<file path="config.mk">
export PLATFORM = ihp-sg13g2
export DESIGN_NAME = quadrature_generator
export DESIGN_NICKNAME = d
export VERILOG_FILES = /design/src/rtl/quadrature_generator.sv
export SDC_FILE = /design/constraint.sdc
export NUM_CORES = 1
export LEC_CHECK = 0
export ABC_AREA = 1
export BUFFER_PORTS_ARGS = -buffer_cell sg13g2_buf_2
export CAP_MARGIN = 20
export CORE_MARGIN = 20
export CORE_UTILIZATION = 55
export CTS_BUF_LIST = sg13g2_buf_16
export DETAILED_ROUTE_END_ITERATION = 8
export HOLD_SLACK_MARGIN = 0.08
export PLACE_DENSITY_LB_ADDON = 0.05
export SYNTH_ARGS = -nofsm -noshare
export SYNTH_HDL_FRONTEND = slang
export SYNTH_SLANG_ARGS = --single-unit
</file>
<file path="constraint.sdc">
create_clock -name clk -period 2.4 [get_ports clk]
set_clock_uncertainty 0.1 [all_clocks]
set_input_delay 0.48 -clock clk [delete_from_list [all_inputs] [get_ports clk]]
set_output_delay 0.48 -clock clk [all_outputs]
set_load 0.01 [all_outputs]
</file>
<file path="src/rtl/quadrature_generator.sv">
// Quadrature generator: turns a signed 16-bit step request into a Gray-code
// quadrature sequence on tach[1:0], one state change every dwell+1 clocks.
//
// state  | meaning
// S_IDLE | waiting for load; remaining reads 0
// S_RUN  | stepping the phase; busy high
module quadrature_generator #(
  parameter int DWELLW = 8
) (
  input  logic              clk,
  input  logic              reset,
  input  logic [7:0]        stepsh,
  input  logic [7:0]        stepsl,
  input  logic [DWELLW-1:0] dwell,
  input  logic              load,
  input  logic              abort,
  input  logic              freeze,
  input  logic              invphase,
  output logic [1:0]        tach,
  output logic              busy,
  output logic              done,
  output logic [7:0]        remh,
  output logic [7:0]        reml
);

  typedef enum logic {
    S_IDLE = 1'b0,
    S_RUN  = 1'b1
  } state_t;

  state_t            state_q, state_d;
  logic [1:0]        phase_q, phase_d;
  logic              dir_q, dir_d;      // 1 = down
  logic [15:0]       rem_q, rem_d;
  logic [DWELLW-1:0] dwell_q, dwell_d;
  logic [DWELLW-1:0] cnt_q, cnt_d;
  logic              done_q, done_d;

  logic [15:0] steps_w;
  logic [16:0] mag_w;
  logic [1:0]  phase_next_w;

  assign steps_w = {stepsh, stepsl};
  // 17-bit negate so -32768 yields +32768 without overflow.
  assign mag_w = steps_w[15] ? (17'd0 - {steps_w[15], steps_w}) : {1'b0, steps_w};

  // Up: 00->01->11->10; down is the reverse. Only one bit changes per step.
  assign phase_next_w = dir_q ? {~phase_q[0], phase_q[1]} : {phase_q[0], ~phase_q[1]};

  // State and datapath registers, synchronous reset.
  always_ff @(posedge clk) begin
    if (reset) begin
      state_q <= S_IDLE;
      phase_q <= 2'b00;
      dir_q   <= 1'b0;
      rem_q   <= '0;
      dwell_q <= '0;
      cnt_q   <= '0;
      done_q  <= 1'b0;
    end else begin
      state_q <= state_d;
      phase_q <= phase_d;
      dir_q   <= dir_d;
      rem_q   <= rem_d;
      dwell_q <= dwell_d;
      cnt_q   <= cnt_d;
      done_q  <= done_d;
    end
  end

  // Next-state logic: load acceptance in idle, dwell timing and stepping in run.
  always_comb begin
    state_d = state_q;
    phase_d = phase_q;
    dir_d   = dir_q;
    rem_d   = rem_q;
    dwell_d = dwell_q;
    cnt_d   = cnt_q;
    done_d  = 1'b0;
    case (state_q)
      S_IDLE: begin
        if (load) begin
          dir_d   = steps_w[15];
          rem_d   = mag_w[15:0];
          dwell_d = dwell;
          cnt_d   = '0;
          if (mag_w == 17'd0) begin
            done_d = 1'b1;
          end else begin
            state_d = S_RUN;
          end
        end
      end
      S_RUN: begin
        if (abort) begin
          state_d = S_IDLE;
          rem_d   = '0;
          cnt_d   = '0;
        end else if (!freeze) begin
          if (cnt_q == dwell_q) begin
            cnt_d   = '0;
            phase_d = phase_next_w;
            rem_d   = rem_q - 16'd1;
            if (rem_q == 16'd1) begin
              state_d = S_IDLE;
              done_d  = 1'b1;
            end
          end else begin
            cnt_d = cnt_q + 1'b1;
          end
        end
      end
      default: state_d = S_IDLE;
    endcase
  end

  assign tach = invphase ? {phase_q[0], phase_q[1]} : phase_q;
  assign busy = (state_q == S_RUN);
  assign done = done_q;
  assign remh = rem_q[15:8];
  assign reml = rem_q[7:0];

endmodule
</file>
== After elaboration in Yosys (flattened, before gate mapping) ==
Index checks and enable logic that the tools add are counted.
Cells by class
  add/sub/neg operators: 3
  eq/ne operators: 5
  mux-type cells: 27
  bitwise logic cells: 5
  reductions and logical operators: 5
Operators with widths (count)
  16-bit two-way mux: 4
  8-bit two-way mux: 4
  16-bit one-hot mux with 2 select lines: 1
  17-bit logical NOT: 1
  17-bit two-way mux: 1
  1-bit by 16-bit subtractor with 17-bit output, first input constant: 1
  16-bit by 1-bit equality test with 1-bit output, second input constant: 1
  8-bit one-hot mux with 2 select lines: 1
  16-bit by 1-bit subtractor with 16-bit output, second input constant: 1
  1-bit two-way mux: 12
  8-bit by 1-bit adder with 8-bit output, second input constant: 1
  8-bit equality test: 1
  1-bit NOT: 5
  2-bit two-way mux: 2
  1-bit one-hot mux with 2 select lines: 2
  2-bit AND reduction: 2
  4-bit AND reduction: 1
  3-bit by 2-bit inequality test with 1-bit output, second input constant: 1
  3-bit inequality test, second input constant: 1
  3-bit AND reduction: 1
  2-bit inequality test, second input constant: 1
Storage, ports and cells
  flip-flop bits (word level): 37
  input bits: 30
  output and inout bits: 20
  logic and storage cells: 52

== Depth between registers and ports, before layout ==
Gate-level depths: netlist of run 1.
  word-level depth: 6
  mapped depth: 16
  gate-level depth less buffers: 16

== Worst setup path after synthesis of run 1 ==
Ideal clock, no wire load.
  path kind: in2reg
  from: in stepsl[2]
  to: reg state_q, in the netlist busy
  setup time: 124 ps
  arrival: 1575 ps
  data required time: 2176 ps
  setup slack: 602 ps
  stages: 10
  buffers on the path: 0
  cells stage by stage: inv_1 > nand4_1 > nor3_2 > nand4_1 > nor3_2 > nand3_1 > nor2_2 > nand2_1 > nand2_1 > a21oi_1
Between the ends
  cells in the longest elaborated chain, start to end: 6
RTL lines
  from (decl): line 13  | input logic [7:0] stepsl,
  1-bit by 16-bit subtractor with 17-bit output: line 45  | assign mag_w = steps_w[15] ? (17'd0 - {steps_w[15], steps_w}) : {1'b0, steps_w};
  17-bit two-way mux (*): line 45
  17-bit logical NOT (*): line 87  | if (mag_w == 17'd0) begin
  1-bit two-way mux (*): line 87
  1-bit two-way mux (*): line 82  | if (load) begin
  1-bit one-hot mux with 2 select lines (*): line 80  | case (state_q)
  to (signal assigned): line 61  | state_q <= state_d;
  to (decl): line 31  | state_t state_q, state_d;
Mark *: on every way between the ends. The rest lies on a longest branch, timed or not.
A chain may end at the register's enable or synchronous reset.

== Worst setup path after layout of run 1 ==
  from: in stepsl[1]
  to: reg done_q, in the netlist done
Between the ends
  cells in the longest elaborated chain, start to end: 6
RTL lines
  1-bit by 16-bit subtractor with 17-bit output: line 45
  17-bit two-way mux (*): line 45
  17-bit logical NOT (*): line 87
  1-bit two-way mux (*): line 87
  1-bit two-way mux (*): line 82
  1-bit one-hot mux with 2 select lines (*): line 80
  to (signal assigned): line 67  | done_q <= done_d;
  to (decl): line 37  | logic done_q, done_d;
Marked as above.

==> results.sh, run 1 <==
export IMPL_status="completed"
export IMPL_dp_hpwl_mm=6.83
export IMPL_seq_area_mm2=0.00181
export IMPL_power_density_mw_per_mm2=350
export IMPL_fmax_mhz=489
export IMPL_final_util_pct=74.7
export IMPL_max_slew_margin_rel_pct=86.2
export IMPL_route_antenna_remaining_nets=0
export IMPL_synthTopCellsByCount="a21oi_1, inv_1, dfrbpq_1, o21ai_1, nor2_1"
export IMPL_clkLatencyLatePin_ps=160
export IMPL_clock_sinks=37
export IMPL_worstHoldPathType="register to register"
export IMPL_vias=2278
export IMPL_gp_congestion=0.506
export IMPL_antenna_found_initial=0
export IMPL_tap_cells=0
export IMPL_initial_utilization_pct=58.6
export IMPL_dp_slack_ps=216
export IMPL_cp_max_fo=4
export IMPL_rsz0062_at_grt="false"
export IMPL_ir_drop_mv=3.91
export IMPL_clock_power_share_pct=39.7
export IMPL_pin_count=50
export IMPL_swShare_pct=19.6
export IMPL_grt_pass1_wl_mm=13.7
export IMPL_seqPwrFrac_pct=48.3
export IMPL_fillers=344
export IMPL_hold_viol=0
export IMPL_netlist_instances=315
export IMPL_die_area_mm2=0.0164
export IMPL_ys_types=26
export IMPL_yosysMostFrequentCell="a21oi_1"
export IMPL_fp_dieW_um=128
export IMPL_area_growth_pct=27.6
export IMPL_startpoint_type="input pin"
export IMPL_postLayoutCellArea_mm2=0.00546
export IMPL_wire_per_inst_um=20.7
export IMPL_switchingPower_uw=374
export IMPL_std_cell_rows=22
export IMPL_ys_dominant_reg_cell="dfrbpq_1"
export IMPL_globalRouteOverflowTotal=0
export IMPL_final_nets=448
export IMPL_root_buffer="buf_16"
export IMPL_crit_chain="buf_2 -> nor2_2 -> nand4_1 -> nor3_2 -> nand4_1 -> nor3_2 -> nand3_1 -> nor2_2 -> nand3_1 -> a21oi_1"
export IMPL_drt_iter0_drc=133
export IMPL_drt_vias_per_instance=5.44
export IMPL_fanout_violations=0
export IMPL_cp_slowest_stage_delay_ps=280
export IMPL_yosysSeqAreaShare_pct=42.4
export IMPL_drive_above_1_share_pct=15.8
export IMPL_cp_arrival_ps=1980
export IMPL_synth_seq_cells=37
export IMPL_crit_type="input pin to register"
export IMPL_hold_ws_ps=229
export IMPL_final_max_slew_violation_count=0
export IMPL_coreArea_mm2=0.00730
export IMPL_combPwrFrac_pct=12.0
export IMPL_netlist_top_cells_area="dfrbpq_1, a21oi_1, o21ai_1"
export IMPL_required_ps=2330
export IMPL_cp_end_kind="register"
export IMPL_tritoncts="built"
export IMPL_cts_repair_resized=0
export IMPL_multi_input_area_mm2=0.00215
export IMPL_io_buffer_count=49
export IMPL_clockBufferDepth=2
export IMPL_num_antenna_cells=0
export IMPL_syn_area_per_cell_um2=13.6
export IMPL_placed_area_mm2=0.00503
export IMPL_gr_usage_all_layers_pct=7.64
export IMPL_period_minus_slack_ps=2040
export IMPL_fin_ws_ps=356
export IMPL_crit_slowest_cell="nand4_1"
export IMPL_cts_buffers=9
export IMPL_htreeDepth=3
export IMPL_worstMarginPinSlew_ps=346
export IMPL_yosys_area_top_type="dfrbpq_1"
export IMPL_synth_top_cell_area_share_pct=42.4
export IMPL_reg2reg_setup_slack_ps=600
export IMPL_cts_hold_buf=0
export IMPL_syn_area_mm2=0.00428
export IMPL_setup_violations=0
export IMPL_p_leak_uw=0.147
export IMPL_finalCritPeriodShare_pct=85.2
export IMPL_cts_setup_buffers=0
export IMPL_finalSetupTns_ps=0
export IMPL_first_global_vias=2252
export IMPL_drcViolationCount=0
export IMPL_ys_warn_count=1
export IMPL_wl_mm=8.66
export IMPL_grt_max_degree=9
export IMPL_die_y_um=128
export IMPL_path_clk_slew_ps=20
export IMPL_drt_pass1_iter_count=4
export IMPL_power_internal_uw=1530
export IMPL_max_cap_viol_count=0
[final timing paths]
path | cells past startpoint | endpoint | start
worst min register to register | 2 | phase_q[1] | phase_q[1]
worst min-delay path | 2 | phase_q[1] | phase_q[1]
worst max register to register | 16 | rem_q[13] | rem_q[1]
worst max-delay path | 10 | done | stepsl[1]
[layout by cell type, fill, tap and decap left out]
cell,Yosys,final
nand4_1,3,3
nand2_1,24,24
nor2b_1,4,4
nor3_2,2,2
nor4_1,4,4
nand3_1,16,16
buf_1,8,16
nor2_1,26,26
a21oi_1,48,48
or2_1,1,1
inv_2,1,1
inv_1,41,44
or3_1,1,1
nor2_2,3,3
xor2_1,10,10
o21ai_1,36,36
nand3b_1,8,8
a22oi_1,7,7
tiehi,1,37
buf_2,2,50
dfrbpq_1,37,37
buf_16,0,9
nand2b_1,6,6
nand2_2,1,1
xnor2_1,11,11
nor3_1,12,12
and3_1,2,2
[critical path, delay by kind of cell]
family / cells / cell delay [ps]
compound gates: 1 / 80
simple gates: 8 / 1350
buf+inv: 1 / 70
[layer usage]
layer	global-route usage, %	up-vias	routed length [µm]
Metal4	0.262	2	257
Metal3	11.8	65	3860
Metal1	-	1257	-
Metal5	0	-	2
Metal2	19.4	954	4540
[flip-flops by register name, summed over array words and instances (netlist names)]
register  flops
busy          1
dir_q         1
phase_q       2
done          1
rem_q        16
dwell_q       8
cnt_q         8
[power groups by stage]
stage | clock network (µW) | registers [µW] | logic [µW]
after floorplan | 0 | 925 | 142
after global placement | 0 | 926 | 222
after detailed placement | 0 | 927 | 226
after CTS | 767 | 921 | 228
after global routing | 795 | 926 | 256
final | 757 | 921 | 229
[logic make-up (layout without fill, tap and decap cells)]
logic type,after synthesis,count (layout),share of synthesized area [%]
and+or+nand+nor,113,113,23.6
AOI/OAI and AO/OA,91,91,19.6
buffers and inverters,52,120,7.17
DFF,37,37,42.4
xor gates and xnor gates,21,21,7.13
other,1,37,0.170
[area by class of cell]
type,instances,area share [%]
clock buffers,9,7.48
clock inverters,3,0.299
inverters,42,4.22
multi-input cells,225,39.4
flip-flops and latches,37,33.2
tie cells,37,4.92
repair buffers,66,10.4
[per-stage QoR]
| step | std cells | total power [µW] |
|---|---|---|
| floorplan | 351 | 1070 |
| global placement | 407 | 1150 |
| detailed placement | 407 | 1150 |
| CTS | 419 | 1920 |
| global route | 419 | 1980 |
| finish | 419 | 1910 |
Power figures use the tool's default switching activity.
==> inputs of run 2 (changes only) <==
--- a/config.mk
+++ b/config.mk
@@ -5,11 +5,10 @@
 export SDC_FILE = /design/constraint.sdc
 export NUM_CORES = 1
 export LEC_CHECK = 0
-export ABC_AREA = 1
 export BUFFER_PORTS_ARGS = -buffer_cell sg13g2_buf_2
 export CAP_MARGIN = 20
 export CORE_MARGIN = 20
-export CORE_UTILIZATION = 55
+export CORE_UTILIZATION = 56
 export CTS_BUF_LIST = sg13g2_buf_16
 export DETAILED_ROUTE_END_ITERATION = 8
 export HOLD_SLACK_MARGIN = 0.08
==> results.sh, run 2 <==
export IMPL_std_cell_rows=22
export IMPL_globalRouteOverflowTotal=0
export IMPL_root_buffer="buf_16"
export IMPL_seq_area_mm2=0.00181
export IMPL_swShare_pct=19.9
export IMPL_tritoncts="built"
export IMPL_setup_violations=0
export IMPL_synth_top_cell_area_share_pct=40.9
export IMPL_synth_seq_cells=37
export IMPL_cp_max_fo=8
export IMPL_first_global_vias=2393
export IMPL_cts_hold_buf=0
export IMPL_coreArea_mm2=0.00738
export IMPL_placed_area_mm2=0.00516
export IMPL_final_nets=433
export IMPL_ys_warn_count=1
export IMPL_tap_cells=0
export IMPL_area_growth_pct=25.9
export IMPL_pin_count=50
export IMPL_fmax_mhz=594
export IMPL_finalSetupTns_ps=0
export IMPL_gr_usage_all_layers_pct=8.27
export IMPL_final_common_cell="buf_2"
export IMPL_crit_buf_inv=3
export IMPL_status="completed"
export IMPL_postLayoutCellArea_mm2=0.00558
export IMPL_drt_iter0_drc=133
export IMPL_p_leak_uw=0.145
export IMPL_required_ps=2320
export IMPL_syn_area_per_cell_um2=14.6
export IMPL_final_max_slew_violation_count=0
export IMPL_wl_mm=9.44
export IMPL_worstHoldPathType="register to register"
export IMPL_critPathTopFamily="simple AND/OR/NAND/NOR gates"
export IMPL_clkLatencyLatePin_ps=160
export IMPL_syn_area_mm2=0.00444
export IMPL_drt_vias_per_instance=5.81
export IMPL_dp_hpwl_mm=7.39
export IMPL_clockBufferDepth=2
export IMPL_ir_drop_mv=4.52
export IMPL_cp_slowest_stage_delay_ps=270
export IMPL_cts_buffers=9
export IMPL_combPwrFrac_pct=12.0
export IMPL_num_antenna_cells=0
export IMPL_antenna_found_initial=0
export IMPL_multi_input_area_mm2=0.00247
export IMPL_initial_utilization_pct=60.1
export IMPL_clock_sinks=37
export IMPL_max_slew_margin_rel_pct=87.2
export IMPL_netlist_instances=303
export IMPL_clock_power_share_pct=40.1
export IMPL_crit_slowest_cell="nor2b_1"
export IMPL_die_y_um=129
export IMPL_power_total_uw=1900
export IMPL_die_area_mm2=0.0166
export IMPL_path_clk_slew_ps=20
export IMPL_drt_pass1_iter_count=4
export IMPL_largest_reg_flops=16
export IMPL_drcViolationCount=0
export IMPL_final_util_pct=75.6
export IMPL_startpoint_type="input pin"
export IMPL_htreeDepth=3
export IMPL_grt_max_degree=9
export IMPL_cp_end_kind="register"
export IMPL_top_regs="rem_q: 16 flops, cnt_q: 8 flops, dwell_q: 8 flops"
export IMPL_fp_dieW_um=129
export IMPL_route_antenna_remaining_nets=0
export IMPL_gp_congestion=0.505
export IMPL_final_cell_mix="buf_2, dfrbpq_1, tiehi, o21ai_1, nor2_1"
export IMPL_hold_viol=0
export IMPL_rsz0062_at_grt="false"
export IMPL_largest_register="rem_q"
export IMPL_cts_setup_buffers=0
export IMPL_cp_arrival_ps=1600
export IMPL_grt_pass1_wl_mm=15.2
export IMPL_switchingPower_uw=378
export IMPL_fillers=347
export IMPL_ys_types=32
export IMPL_vias=2346
export IMPL_period_minus_slack_ps=1680
export IMPL_seqPwrFrac_pct=47.9
export IMPL_yosysSeqAreaShare_pct=40.9
export IMPL_netlist_top_cells_area="dfrbpq_1, o21ai_1, a21oi_1"
export IMPL_cts_repair_resized=0
export IMPL_ys_dominant_reg_cell="dfrbpq_1"
export IMPL_max_cap_viol_count=0
export IMPL_fanout_violations=0
export IMPL_io_buffer_count=49
export IMPL_yosys_area_top_type="dfrbpq_1"
export IMPL_power_density_mw_per_mm2=340
export IMPL_worstMarginPinSlew_ps=321
export IMPL_synthTopCellsByCount="dfrbpq_1, o21ai_1, nor2_1, nand2_1, a21oi_1"
export IMPL_drive_above_1_share_pct=16.6
export IMPL_power_internal_uw=1520
export IMPL_finalCritPeriodShare_pct=70.2
export IMPL_wire_per_inst_um=23.4
export IMPL_yosysMostFrequentCell="dfrbpq_1"
export IMPL_crit_type="input pin to register"
export IMPL_crit_chain="buf_2 -> nor2b_1 -> buf_1 -> nand2_1 -> or2_1 -> inv_1 -> o21ai_1 -> a221oi_1"
[run 2: cell count changes after synthesis, sizes merged, moves of 6 or more]
cell	delta
nand3	-10
nand2	+8
nor2	+6
a21o	+6
inv	-34
nand3b	-6
or2	+6
a21oi	-16
nor4	+6
[run 2: per-stage QoR]
stage / hold WS (ps) / setup WS [ps] / std cells
2_1_floorplan: 185 / 870 / 339
3_3_place_gp: 193 / 623 / 392
3_5_place_dp: 203 / 566 / 392
4_1_cts: 208 / 735 / 404
5_1_grt: 227 / 621 / 404
6_report: 205 / 716 / 404
[run 2: power groups by stage]
stage / Combinational [µW] / Clock, µW / Sequential (µW)
finish: 228 / 761 / 909
global route: 253 / 793 / 913
CTS: 225 / 763 / 909
detailed placement: 222 / 0 / 914
global placement: 219 / 0 / 914
floorplan: 138 / 0 / 912
[run 2: worst register-to-register path, stage delays in order (launching register included)]
cell	delay, ps
dfrbpq_1	240
xnor2_1	120
nand4_1	140
or4_1	260
a21oi_2	180
buf_1	170
buf_1	170
o21ai_1	90
a21oi_1	70
[run 2: cell type report]
type,count,area share (%)
clock buffers,9,7.31
clock inverters,3,0.292
inverters,8,0.780
multi-input cells,245,44.2
flip-flops and latches,37,32.5
tie cells,37,4.81
repair buffers,65,10.1
[run 2: per-layer routing]
layer	wire [µm]	global-route usage, %
Metal5	18	0
Metal4	256	0
Metal3	4050	12.5
Metal2	5120	21.7
[run 2: kinds of logic after synthesis]
kind of cell           count (synthesis)  synth area share (%)
AND/OR/NAND/NOR                      134                  27.8
AO/OA/AOI/OAI                         79                  17.2
flip-flops                            37                  40.9
XOR/XNOR                              29                  9.49
buffers and inverters                 20                  3.27
multiplexers                           3                  1.23
other                                  1                 0.164
[run 2: final timing paths]
path	cells past startpoint	endpoint	startpoint	slack [ps]
worst min register to register	2	dwell_q[1]	dwell_q[1]	200
worst max-delay path	8	rem_q[13]	abort	720
worst max register to register	8	rem_q[4]	cnt_q[3]	720
worst min-delay path	2	dwell_q[1]	dwell_q[1]	200
==> inputs of run 3 (changes only) <==
==> constraint.sdc (replaced) <==
create_clock -name clk -period 1.55 [get_ports clk]
set_clock_uncertainty 0.1 [all_clocks]
set_input_delay 0.31 -clock clk [delete_from_list [all_inputs] [get_ports clk]]
set_output_delay 0.31 -clock clk [all_outputs]
set_load 0.01 [all_outputs]
==> results.sh, run 3 (same netlist as run 2, synthesis figures left out) <==
export IMPL_status="completed"
export IMPL_final_util_pct=77.7
export IMPL_initial_utilization_pct=60.1
export IMPL_drive_above_1_share_pct=18.4
export IMPL_seq_area_mm2=0.00182
export IMPL_fanout_violations=0
export IMPL_route_antenna_remaining_nets=0
export IMPL_final_cell_mix="buf_2, tiehi, o21ai_1, nor2_1, nand2_1"
export IMPL_clock_power_share_pct=39.6
export IMPL_fin_ws_ps=88.9
export IMPL_first_global_vias=2402
export IMPL_gr_usage_all_layers_pct=8.43
export IMPL_ir_drop_mv=4.24
export IMPL_dp_hpwl_mm=7.67
export IMPL_largest_reg_flops=16
export IMPL_area_growth_pct=29.4
export IMPL_final_nets=448
export IMPL_final_max_slew_violation_count=0
export IMPL_power_density_mw_per_mm2=514
export IMPL_power_internal_uw=2370
export IMPL_root_buffer="buf_16"
export IMPL_drcViolationCount=0
export IMPL_period_minus_slack_ps=1460
export IMPL_gp_congestion=0.507
export IMPL_swShare_pct=19.6
export IMPL_multi_input_area_mm2=0.00248
export IMPL_tritoncts="built"
export IMPL_io_buffer_count=49
export IMPL_hold_viol=0
export IMPL_globalRouteOverflowTotal=0
export IMPL_pin_count=50
export IMPL_num_antenna_cells=0
export IMPL_required_ps=1480
export IMPL_coreArea_mm2=0.00738
export IMPL_combPwrFrac_pct=12.6
export IMPL_postLayoutCellArea_mm2=0.00574
export IMPL_wire_per_inst_um=23.3
export IMPL_finalCritPeriodShare_pct=94.3
export IMPL_cts_buffers=9
export IMPL_fillers=353
export IMPL_drt_iter0_drc=187
export IMPL_cp_arrival_ps=1390
export IMPL_top_regs="rem_q: 16 flops, cnt_q: 8 flops, dwell_q: 8 flops"
export IMPL_switchingPower_uw=578
export IMPL_grt_pass1_wl_mm=15.5
export IMPL_max_cap_viol_count=0
export IMPL_final_common_cell="buf_2"
export IMPL_crit_type="register to register"
export IMPL_startpoint_type="register"
export IMPL_std_cell_rows=22
export IMPL_power_total_uw=2950
export IMPL_hold_ws_ps=207
export IMPL_antenna_found_initial=0
export IMPL_vias=2405
export IMPL_tap_cells=0
export IMPL_clockBufferDepth=2
export IMPL_largest_register="rem_q"
export IMPL_drt_vias_per_instance=5.74
export IMPL_setup_violations=0
export IMPL_wl_mm=9.75
export IMPL_path_clk_slew_ps=20
export IMPL_fp_dieW_um=129
export IMPL_clkLatencyLatePin_ps=160
export IMPL_max_slew_margin_rel_pct=90.3
export IMPL_p_leak_uw=0.134
export IMPL_dp_slack_ps=9.00
export IMPL_clock_sinks=37
export IMPL_die_area_mm2=0.0166
export IMPL_drt_pass1_iter_count=4
export IMPL_die_y_um=129
export IMPL_fmax_mhz=684
export IMPL_cp_max_fo=8
export IMPL_placed_area_mm2=0.00525
export IMPL_grt_max_degree=9
export IMPL_htreeDepth=3
export IMPL_cp_end_kind="register"
export IMPL_worstMarginPinSlew_ps=244
export IMPL_seqPwrFrac_pct=47.8
export IMPL_worstHoldPathType="register to register"
run 3: cell count changes in the layout (fill, tap and decap cells not counted), sizes merged:
| cell | previous run | this run |
|---|---|---|
| buf | 74 | 89 |
run 3: path summary, 6_finish.rpt:
| kind | cells past startpoint | endpoint | slack [ps] | startpoint |
|---|---|---|---|---|
| setup / recovery | 8 | rem_q[6] | 90 | cnt_q[5] |
| hold / removal | 2 | dwell_q[1] | 210 | dwell_q[1] |
| setup reg to reg | 8 | rem_q[6] | 90 | cnt_q[5] |
| hold reg to reg | 2 | dwell_q[1] | 210 | dwell_q[1] |
run 3: power by group through the flow:
stage          combinational [µW]  clock, µW  sequential (µW)
2_1_floorplan                 214          0             1410
3_3_place_gp                  349          0             1410
3_5_place_dp                  356          0             1420
4_1_cts                       359       1180             1410
5_1_grt                       416       1220             1410
6_report                      372       1170             1410
run 3: stage by stage:
stage,TNS [ps],cells
6_report,0,419
5_1_grt,-0.777,419
3_5_place_dp,0,403
2_1_floorplan,0,339
3_3_place_gp,0,403
4_1_cts,0,415
run 3: worst max-delay path, stage by stage (launching register included):
cell and delay, ps:
dfrbpq_2 200, xnor2_1 100, nand4_1 150, or4_1 270, a21o_1 180, buf_8 100
buf_1 70, o21ai_1 90, a21oi_1 80
run 3: what timing repair did:
item / in CTS / in global routing
setup endpoints to repair: 0 / 13
setup buffers: 0 / 4
resized for setup: 0 / 10
hold buffers: 0 / 0
run 3: cell type report:
class	instances	share of cell area, %
clock buffer	9	7.11
tie	37	4.68
timing repair buffer	80	12.2
inverter	8	0.759
multi-input combinational	245	43.3
clock inverter	3	0.285
sequential	37	31.7
run 3: metal layers:
metal / up-vias / wire length [µm] / global-route usage, %
Metal1: 1279 / - / -
Metal2: 1040 / 5270 / 22.6
Metal3: 86 / 4020 / 12.3
Metal4: 0 / 455 / 0.115
Metal5: - / 0 / 0
